**src/rtl/dot_product_sequencer.sv**
```systemverilog
// Control sequencer for one dot product on the 24-bit accumulator datapath.
// Issues operand reads and latch/clear/MAC strobes, then writes AC back to memory.
module dot_product_sequencer #(
    parameter int ADDR_W  = 16,
    parameter int LEN_W   = 8,
    parameter int MEM_LAT = 1
) (
    input  logic              clk,
    input  logic              rst,
    input  logic              start,
    input  logic [ADDR_W-1:0] a_base,
    input  logic [ADDR_W-1:0] b_base,
    input  logic [ADDR_W-1:0] b_stride,
    input  logic [LEN_W-1:0]  len,
    input  logic [ADDR_W-1:0] c_addr,
    output logic              busy,
    output logic              done,
    output logic [ADDR_W-1:0] mem_addr,
    output logic              mem_rd,
    output logic              mem_wr,
    output logic              ac_to_bus,
    output logic              opr_ld,
    output logic              ac_clear,
    output logic              alu_to_ac,
    output logic              alu_mac,
    output logic [2:0]        dbg_state
);

    // Handshake: start is only looked at in IDLE, where it latches all operand
    // inputs; done is a single-cycle pulse and start is never queued while busy.
    localparam logic [2:0] S_IDLE   = 3'd0;
    localparam logic [2:0] S_CLEAR  = 3'd1;
    localparam logic [2:0] S_RD_A   = 3'd2;
    localparam logic [2:0] S_WAIT_A = 3'd3;
    localparam logic [2:0] S_RD_B   = 3'd4;
    localparam logic [2:0] S_WAIT_B = 3'd5;
    localparam logic [2:0] S_STORE  = 3'd6;
    localparam logic [2:0] S_DONE   = 3'd7;

    localparam int CNT_W = (MEM_LAT > 1) ? $clog2(MEM_LAT) : 1;
    localparam logic [CNT_W-1:0] LAT_LAST = CNT_W'(MEM_LAT - 1);

    logic [2:0]        state, state_nxt;
    logic [CNT_W-1:0]  wcnt, wcnt_nxt;
    logic [LEN_W:0]    i_cnt, i_nxt;
    logic [LEN_W-1:0]  len_q;
    logic [ADDR_W-1:0] pa, pa_nxt, pb, pb_nxt, stride_q, c_q;

    assign dbg_state = state;

    always_comb begin
        state_nxt = state;
        wcnt_nxt  = '0;
        i_nxt     = i_cnt;
        pa_nxt    = pa;
        pb_nxt    = pb;
        case (state)
            S_IDLE: begin
                if (start) begin
                    state_nxt = S_CLEAR;
                    i_nxt     = '0;
                    pa_nxt    = a_base;
                    pb_nxt    = b_base;
                end
            end
            S_CLEAR:  state_nxt = (len_q != '0) ? S_RD_A : S_STORE;
            S_RD_A:   state_nxt = S_WAIT_A;
            S_WAIT_A: begin
                if (wcnt == LAT_LAST) state_nxt = S_RD_B;
                else                  wcnt_nxt  = wcnt + 1'b1;
            end
            S_RD_B:   state_nxt = S_WAIT_B;
            S_WAIT_B: begin
                if (wcnt == LAT_LAST) begin
                    // i is one bit wider than len so len = 2**LEN_W-1 still terminates
                    i_nxt     = i_cnt + 1'b1;
                    pa_nxt    = pa + 1'b1;
                    pb_nxt    = pb + stride_q;
                    state_nxt = (i_nxt < {1'b0, len_q}) ? S_RD_A : S_STORE;
                end else begin
                    wcnt_nxt = wcnt + 1'b1;
                end
            end
            S_STORE:  state_nxt = S_DONE;
            S_DONE:   state_nxt = S_IDLE;
            default:  state_nxt = S_IDLE;
        endcase
    end

    // Outputs are decoded from the next state so they are registered yet
    // aligned with the state they belong to.
    always_ff @(posedge clk or negedge rst) begin
        if (!rst) begin
            state     <= S_IDLE;
            wcnt      <= '0;
            i_cnt     <= '0;
            pa        <= '0;
            pb        <= '0;
            stride_q  <= '0;
            len_q     <= '0;
            c_q       <= '0;
            busy      <= 1'b0;
            done      <= 1'b0;
            mem_addr  <= '0;
            mem_rd    <= 1'b0;
            mem_wr    <= 1'b0;
            ac_to_bus <= 1'b0;
            opr_ld    <= 1'b0;
            ac_clear  <= 1'b0;
            alu_to_ac <= 1'b0;
            alu_mac   <= 1'b0;
        end else begin
            state <= state_nxt;
            wcnt  <= wcnt_nxt;
            i_cnt <= i_nxt;
            pa    <= pa_nxt;
            pb    <= pb_nxt;
            if (state == S_IDLE && start) begin
                stride_q <= b_stride;
                len_q    <= len;
                c_q      <= c_addr;
            end
            busy      <= (state_nxt != S_IDLE);
            done      <= (state_nxt == S_DONE);
            mem_rd    <= (state_nxt == S_RD_A) || (state_nxt == S_RD_B);
            mem_wr    <= (state_nxt == S_STORE);
            ac_to_bus <= (state_nxt == S_STORE);
            ac_clear  <= (state_nxt == S_CLEAR);
            opr_ld    <= (state_nxt == S_WAIT_A) && (wcnt_nxt == LAT_LAST);
            alu_mac   <= (state_nxt == S_WAIT_B) && (wcnt_nxt == LAT_LAST);
            alu_to_ac <= (state_nxt == S_WAIT_B) && (wcnt_nxt == LAT_LAST);
            case (state_nxt)
                S_RD_A:  mem_addr <= pa_nxt;
                S_RD_B:  mem_addr <= pb_nxt;
                S_STORE: mem_addr <= c_q;
                default: mem_addr <= mem_addr;
            endcase
        end
    end

endmodule

```
**config.mk**
```make
export PLATFORM = asap7
export DESIGN_NAME = dot_product_sequencer
export DESIGN_NICKNAME = d
export VERILOG_FILES = /design/src/rtl/dot_product_sequencer.sv
export SDC_FILE = /design/constraint.sdc
export NUM_CORES = 1
export LEC_CHECK = 0
export BUFFER_PORTS_ARGS = -buffer_cell BUFx2_ASAP7_75t_R
export CAP_MARGIN = 5
export CORE_MARGIN = 3
export CORE_UTILIZATION = 45
export CORNER = TC
export DETAILED_ROUTE_END_ITERATION = 7
export GPL_ROUTABILITY_DRIVEN = 0
export PLACE_DENSITY = 0.66
export SETUP_SLACK_MARGIN = 50.0
export SLEW_MARGIN = 20
export SYNTH_ARGS = -nofsm -noshare
export SYNTH_HDL_FRONTEND = slang
export SYNTH_SLANG_ARGS = --single-unit
export TNS_END_PERCENT = 1
```
**constraint.sdc**
```tcl
# times in ps, capacitances in fF
create_clock -name clk -period 1173 [get_ports clk]
set_input_delay 117.3 -clock clk [delete_from_list [all_inputs] [get_ports clk]]
set_output_delay 117.3 -clock clk [all_outputs]
set_load 10 [all_outputs]
```
# == Word-level counts from Yosys, hierarchy flattened ==
# Cells that the tools add are included.
# totals
inputBits,75
register_bits,108
# classes
n_mux,18
n_lt_le_gt_ge,1
n_eq_ne,16
reduce_logical,11
bitwise_logic,1
addsub,4
# op_table
op,count
$mux 16,4
$pmux 16 s2,2
$pmux 16 s3,1
$eq 3x3->1 const B,8
$pmux 3 s8,1
$mux 9,2
$pmux 9 s2,1
$add 16x1->16 const B,1
$add 16x16->16,1
$mux 3,5
$eq 3x2->1 const B,4
$add 9x1->9 const B,1
$lt 9x8->1,1
$reduce_bool 8->1,1
$eq 3x1->1 const B,2
$reduce_bool 3->1,2
$ne 2x2->1 const B,2
$logic_and 1x1->1,3
$logic_not 3->1,1
$reduce_and 3->1,1
$mux 1,2
$reduce_bool 2->1,1
$reduce_or 2->1,1
$add 1x1->1 const B,1
2 further kinds,2

# == Logic depth before layout (Yosys ltp) ==
# Gate-level depths: netlist of run 1.
# logic_depth
depth_word,7
ltp_mapped,12

# == Worst setup path after synthesis of run 1 ==
# No wires, ideal clock.
# synth_path
path_type,register to register
from,register i_cnt[0]
to,register mem_addr[14]
required_time_ps,1154.1
arrival_ps,398.9
path_buffers,2
path_slack_ps,755.1
synth_period_minus_slack_ps,417.9
stages_incl_launch_ff,11
setup_ps,18.9
path_cell_list,DFFASRHQNx1 OR5x1 BUFx6f XOR2x2 XNOR2x2 AND4x1 OA211x2 BUFx6f OAI21x1 AND4x1 AO211x2
# synth_via
elab_chain_cells,7
elab_cells_between_ends,10
# synth_lines
item,line,rtl
from (decl),45,"logic [LEN_W:0] i_cnt, i_nxt;"
from (signal assigned),115,i_cnt <= i_nxt;
$add 9x1->9 (*),76,i_nxt = i_cnt + 1'b1;
$lt 9x8->1 (*),79,"state_nxt = (i_nxt < {1'b0, len_q}) ? S_RD_A : S_STORE;"
$mux 3 (*),79,
$mux 3 (*),74,if (wcnt == LAT_LAST) begin
$pmux 3 s8 (*),57,case (state)
$eq 3x3->1 or $eq 3x2->1 (tied branches),132,case (state_nxt)
$pmux 16 s3 or $reduce_bool 3->1 (tied branches),n/a,
to (signal assigned),133,S_RD_A: mem_addr <= pa_nxt;
to (signal assigned),134,S_RD_B: mem_addr <= pb_nxt;
to (signal assigned),135,S_STORE: mem_addr <= c_q;
to (decl),18,"output logic [ADDR_W-1:0] mem_addr,"
# Mark *: on every way between the ends. The rest lies on a longest branch, timed or not.
# A chain may end at the register's enable or synchronous reset.

# == Worst setup path after layout of run 1 ==
# layout_path
from,register state[1] (netlist: dbg_state[1])
to,register mem_addr[10]
# layout_via
elab_cells_between_ends,19
# layout_rtl
item,line,rtl
from (decl),43,"logic [2:0] state, state_nxt;"
from (signal assigned),113,state <= state_nxt;
$eq 3x3->1 or $logic_not 3->1 (tied branches),57,
$pmux 16 s2 (*),57,
net pa_nxt[10],47,"logic [ADDR_W-1:0] pa, pa_nxt, pb, pb_nxt, stride_q, c_q;"
$pmux 16 s3 (*),132,
# The timed path passes the listed nets; every way through them passes the cells marked *.

==> metrics, run 1 <==
placed cells 972; Post-DP Area 110 µm²; cell with the most instances after synthesis DFFASRHQNx1; register bit total from synthesis 107; gr ovfl total 0; Sw Ratio 46.3%; fmax 1520 MHz; fillers 1,191; Post-Syn Area 99.2 µm²; via count 7,196; CTS max path bufs 2; # setup viols final 0; Ports 103; Setup TNS 0 ps; Crit. End Element register; sequential share of the synthesized area 40.9%; Final Net Count 951; Final Cell Area 112 µm²; Pint 392 µW; Sequential Power Share 32.9%; core area 216 µm²; pwr dens 6530 nW/µm²; GRT Overall Usage 6.69%; Synthesis Warnings 1; Max Fanout on Critical Path 61; Max Slew Vio Count 0; DR pass1 iterations 4; Starting DRT DRC Count 213; Final min period 657 ps; Synth top cells by count DFFASRHQNx1 (107), AO21x1 (96), INVx1 (80), NOR2x1 (50), BUFx2 (42); Distinct cells, synth 47; synth top area cells DFFASRHQNx1 (41%), AO21x1 (8.5%), NOR2x1 (4.4%), OAI21x1 (3.8%), INVx1 (3.5%); area grow syn2layout 12.7%; # clock sinks 107; TritonCTS buffer count 9; Resize count post-CTS 0; Row Count 54; routed vias/inst 7.28; cell count after synthesis 708; register area 40.6 µm²; Detail Route Antenna Nets 0; worst path required time 1237 ps; drt wl/cell 2.49 µm; final hold viol count 0; wire length on M3 1.12 mm; antenna cell count 0; CP arrival 721 ps; Max Cap Viol 0; Final Non-Filler Cells 988; Max Clock Skew 6.12 ps; footprint of the multi-input gates 50.1 µm²; critical path class reg2reg; Clock Latency Late Sink 70 ps; vias in the first global route 6,472; Net Sw Power 338 µW; drt total wl 2.46 mm; M4 wire len 301 µm; first-pass GRT wire length 3.68 mm; Hold Path Class reg2reg; Die Wd 20.8 µm; period utilization 56.0%; asr flop ratio synth 100%; total power 730 µW; Least-Margin Pin Slew 215 ps; Rel. slew slack 32.9%; syn avg cell area 0.140 µm²; full die area 434 µm²; Post-CTS Setup Inserts 0; DIE HEIGHT 20.8 µm; dominant synthesized flop cell DFFASRHQNx1; RSZ-0062 raised after global routing false; starting density of the core 46.0%; post-synth top area share 40.9%; Routed M2 length 908 µm; H-Tree Depth 3; clock share of power 8.1%; Leak 72.2 nW; CTS clk-pin slew, worst paths 34 ps; Detail Placement HPWL 1.86 mm; Hold Buf Count CTS 0; share of cells above drive strength 1 30.3%; combinational power share 59.0%; largest net degree at the start of global routing 66; Post-route DRC 0; Clock Tree Root BUFx4; VDD IR max 0.00159 V; area leader, netlist DFFASRHQNx1; status finished, final reports clean; CTS tree built; # port buffers 102; Setup crit start kind register
-- critical path, stage by stage (launching register included) --
cell	delay (ps)
DFFASRHQNx1	141
INVx1	49
OR3x1	92
INVx3	85
BUFx3	86
OA22x2	61
OA21x2	26
NOR2x1	9
OR2x2	26
AND3x1	18
OA31x2	24
-- routing by layer --
layer / global-route usage, % / part of all wire, %
M2: 15.1 / 37
M3: 12.6 / 45
M4: 2.54 / 12
M5: 2.56 / 5.5
M6: 0 / 0
M7: 0 / 0
-- through the flow --
| stage | setup WS (ps) | hold WS [ps] | util [%] |
|---|---|---|---|
| 2_1_floorplan | 755 | 55.2 | - |
| 3_3_place_gp | 533 | 57.8 | 50.9 |
| 3_5_place_dp | 522 | 57.8 | 50.9 |
| 4_1_cts | 519 | 56.5 | 51.8 |
| 5_1_grt | 492 | 56.9 | 51.8 |
| 6_report | 516 | 56.8 | 51.8 |
-- kinds of logic (layout without fill, tap and decap cells) --
group / Yosys count / count (layout) / share of synthesized area, %
AO/OA/AOI/OAI: 239 / 239 / 26.8
AND/OR/NAND/NOR: 180 / 180 / 16.9
buffers and inverters: 137 / 203 / 8.51
flip-flops: 107 / 107 / 40.9
XOR/XNOR: 33 / 33 / 5.34
adder cells (fa/ha/maj): 11 / 11 / 1.54
other: 1 / 107 / 0.0441
-- flip-flops by register name, summed over array words and instances, names as in the netlist, 3 cells and up --
name	count
c_q	16
mem_addr	16
pa	16
pb	16
stride_q	16
i_cnt	9
len_q	8
dbg_state	3
-- power by group through the flow --
stage / Clock (mW) / Combinational (mW) / Sequential [mW]
after floorplan: 0 / 0.408 / 0.220
after global placement: 0 / 0.429 / 0.244
after detailed placement: 0 / 0.430 / 0.243
after CTS: 0.0603 / 0.431 / 0.240
after global routing: 0.0632 / 0.449 / 0.245
final: 0.0592 / 0.431 / 0.241
-- layout make-up --
type	instances	area share (%)
flip-flops and latches	107	36.3
well taps	108	2.82
multi-input cells	463	44.8
clock inverters	6	0.691
inverters	81	3.21
repair buffers	106	6.98
clock buffers	10	1.00
tie cells	107	4.19
-- final timing paths --
path / end / start / slack, ps / cells after the start
max: mem_addr[10]$_DFFE_PN0P_ / dbg_state[1]$_DFF_PN0_ / 516 / 10
min: mem_addr[8]$_DFFE_PN0P_ / mem_addr[8]$_DFFE_PN0P_ / 57 / 1
max reg2reg: mem_addr[10]$_DFFE_PN0P_ / dbg_state[1]$_DFF_PN0_ / 516 / 10
min reg2reg: mem_addr[8]$_DFFE_PN0P_ / mem_addr[8]$_DFFE_PN0P_ / 57 / 1
max in group asynchronous: stride_q[14]$_DFFE_PN0P_ / rst / 940 / 2
min in group asynchronous: stride_q[4]$_DFFE_PN0P_ / rst / 60 / 1
-- layout by cell type (no fill, tap or decap), types with 19 or more instances in the layout --
cell type    synthesis  final
AND2x2              30     30
AO21x1              96     96
AO32x1              21     21
BUFx2               42    101
DFFASRHQNx1        107    107
INVx1               80     79
NAND2x1             27     27
NOR2x1              50     50
OA211x2             19     19
OAI21x1             32     32
TIEHIx1              1    107
(Power assumes the default switching activity.)
==> run 2: changes to the inputs <==
--- a/config.mk
+++ b/config.mk
@@ -5,6 +5,7 @@
 export SDC_FILE = /design/constraint.sdc
 export NUM_CORES = 1
 export LEC_CHECK = 0
+export ABC_AREA = 1
 export BUFFER_PORTS_ARGS = -buffer_cell BUFx2_ASAP7_75t_R
 export CAP_MARGIN = 5
 export CORE_MARGIN = 3
==> constraint.sdc (replaced) <==
# times in ps, capacitances in fF
create_clock -name clk -period 650 [get_ports clk]
set_input_delay 65 -clock clk [delete_from_list [all_inputs] [get_ports clk]]
set_output_delay 65 -clock clk [all_outputs]
set_load 10 [all_outputs]
==> run 2 against run 1 <==
Compared with the run above: area after synthesis is 1.3% lower; power rose by 85%; clock-buffer cell count grew 1; fmax is 37% higher; critical path depth stayed put; die area shrank 0.90%.
==> metrics, run 2 <==
Post-route DRC 0; CP arrival 544 ps; Detail Placement HPWL 1.72 mm; Final Cell Area 113 µm²; Max Slew Vio Count 0; sequential share of the synthesized area 41.4%; Max Cap Viol 0; CP bufs+invs 4; post-synth top area share 41.4%; pwr dens 12,000 nW/µm²; Sw Ratio 49.3%; Clock Tree Root BUFx4; # clock sinks 107; Max Fanout on Critical Path 16; Post-DP Area 110 µm²; Rel. slew slack 34.7%; crit path capture mem_addr[15]$_DFFE_PN0P_; antenna cell count 0; area leader, netlist DFFASRHQNx1; Final min period 480 ps; Least-Margin Pin Slew 209 ps; CTS tree built; Final Non-Filler Cells 1,029; final core occ 53.7%; DR pass1 iterations 4; via count 6,837; reg-to-reg startpoint dbg_state[1]$_DFF_PN0_; first-pass GRT wire length 3.43 mm; Post-Syn Area 97.9 µm²; pre-CTS setup slack 175 ps; Worst Setup SP dbg_state[1]$_DFF_PN0_; register bit total from synthesis 107; Setup TNS 0 ps; total power 1.35 mW; Resize count post-CTS 0; Synthesis Warnings 1; DIE HEIGHT 20.8 µm; TritonCTS buffer count 9; routed vias/inst 6.64; syn avg cell area 0.134 µm²; clock share of power 8.4%; Ports 103; share of cells above drive strength 1 22.5%; Starting DRT DRC Count 139; gr ovfl total 0; Synth top cells by count INVx1 (113), DFFASRHQNx1 (107), NOR2x1 (91), AO21x1 (71), AOI21x1 (58); Critical-path top delay cell DFFASRHQNx1; full die area 431 µm²; cell with the most instances after synthesis INVx1; vias in the first global route 6,442; Leak 71.1 nW; Net Sw Power 665 µW; starting density of the core 46.6%; Crit. End Element register; most numerous cell on the critical path INVx1; drt wl/cell 2.18 µm; Clock Latency Late Sink 69 ps; CTS clk-pin slew, worst paths 34 ps; synth top area cells DFFASRHQNx1 (41%), NOR2x1 (8.1%), AOI21x1 (6.9%), AO21x1 (6.3%), INVx1 (5.0%); Distinct cells, synth 37; area grow syn2layout 15.2%; Detail Route Antenna Nets 0; largest net degree at the start of global routing 116; critical path class reg2reg; Top Family by Delay on Critical Path simple AND/OR/NAND/NOR gates; final worst setup slack 170 ps; Setup crit start kind register; most frequent cells in the layout INVx1 (113), DFFASRHQNx1 (107), TIEHIx1 (107); placed cells 1,011; dominant synthesized flop cell DFFASRHQNx1; Hold Path Class in2reg; Sequential Power Share 30.6%; Die Wd 20.8 µm; CTS max path bufs 2; fmax 2080 MHz; Final Net Count 994; final hold viol count 0; Reg2Reg Depth 10; Crit path largest cell delay 83 ps; asr flop ratio synth 100%; worst path cell trace INVx1 > AND3x1 > INVx1 > AND3x1 > INVx1 > OAI21x1 > NAND2x2 > INVx3 > NAND2x1 > AOI21x1; worst path required time 714 ps; commonest non-fill, non-tap cell in the layout INVx1; reg2reg setup slack 170 ps; Row Count 53; hold slack 9.25 ps; cell count after synthesis 733; VDD IR max 0.00326 V; H-Tree Depth 3; Max Clock Skew 5.69 ps; status finished, final reports clean; Crit Reg-Reg Endpoint mem_addr[15]$_DFFE_PN0P_; period utilization 73.8%; # setup viols final 0; # port buffers 102; Pint 685 µW; combinational power share 61.0%; core area 210 µm²; drt total wl 2.24 mm; Worst path depth 10; RSZ-0062 raised after global routing false; GRT Overall Usage 6.24%
## run 2: cell count changes after synthesis, sizes merged, moves of 11 or more
| cell | previous run | this run |
|---|---|---|
| OA211 | 19 | 0 |
| NOR2 | 50 | 93 |
| AO21 | 97 | 71 |
| OR3 | 16 | 5 |
| AO32 | 21 | 10 |
| INV | 81 | 115 |
| AOI21 | 9 | 58 |
| BUF | 56 | 40 |
| NAND2 | 27 | 55 |
## run 2: how the worst min path moves through the flow
stage	from	end	slack, ps	cells past startpoint
after floorplan	rst	ac_clear$_DFF_PN0_	44	0
final	c_addr[13]	c_q[13]$_DFFE_PN0P_	9	2
after detailed placement	pa[15]$_DFF_PN0_	pa[15]$_DFF_PN0_	61	1
after global placement	pa[15]$_DFF_PN0_	pa[15]$_DFF_PN0_	61	1
after CTS	c_addr[13]	c_q[13]$_DFFE_PN0P_	7	2
after global routing	len[5]	len_q[5]$_DFFE_PN0P_	3	2
## run 2: kinds of logic after synthesis
logic type	share of synthesized area (%)
and+or+nand+nor	22.3
AOI/OAI and AO/OA	23.8
buffers and inverters	8.44
DFF	41.4
xor gates and xnor gates	3.63
adders and majority gates	0.343
other	0.0447
## run 2: worst reg2reg max path, delay by kind of cell, from the launching register on
| family | cells | stage delay (ps) |
|---|---|---|
| compound gates | 2 | 67 |
| simple gates | 4 | 178 |
| flops | 1 | 83 |
| buf+inv | 4 | 146 |
## run 2: per-layer routing
metal  wire length, µm  vias to the layer above  GRT usage [%]
M1                   -                     2622              -
M2                 828                     3733           13.6
M3                 949                      378           10.8
M4                 287                      104           3.23
M5                 178                        0           3.28
M6                   0                        0              0
M7                   0                        -              0
## run 2: final cells by class
| class | instances | area (µm²) |
|---|---|---|
| fillers | 1182 | 97.4 |
| multi-input cells | 470 | 49.0 |
| flip-flops and latches | 107 | 40.6 |
| repair buffers | 108 | 8.31 |
| inverters | 115 | 5.07 |
| tie cells | 107 | 4.68 |
| well taps | 106 | 3.09 |
| clock buffers | 11 | 1.33 |
| clock inverters | 5 | 0.729 |
## run 2: power groups by stage
stage,Combinational (mW),Clock [mW],Sequential [mW]
6_report,0.823,0.114,0.413
5_1_grt,0.867,0.122,0.420
4_1_cts,0.826,0.116,0.414
3_5_place_dp,0.823,0,0.420
3_3_place_gp,0.818,0,0.420
2_1_floorplan,0.748,0,0.401
## run 2: timing repair
| item | 4_1_cts | 5_1_grt |
|---|---|---|
| setup buffers | 0 | 0 |
| hold buffers | 0 | 1 |
| endpoints found under the hold margin | 0 | 13 |
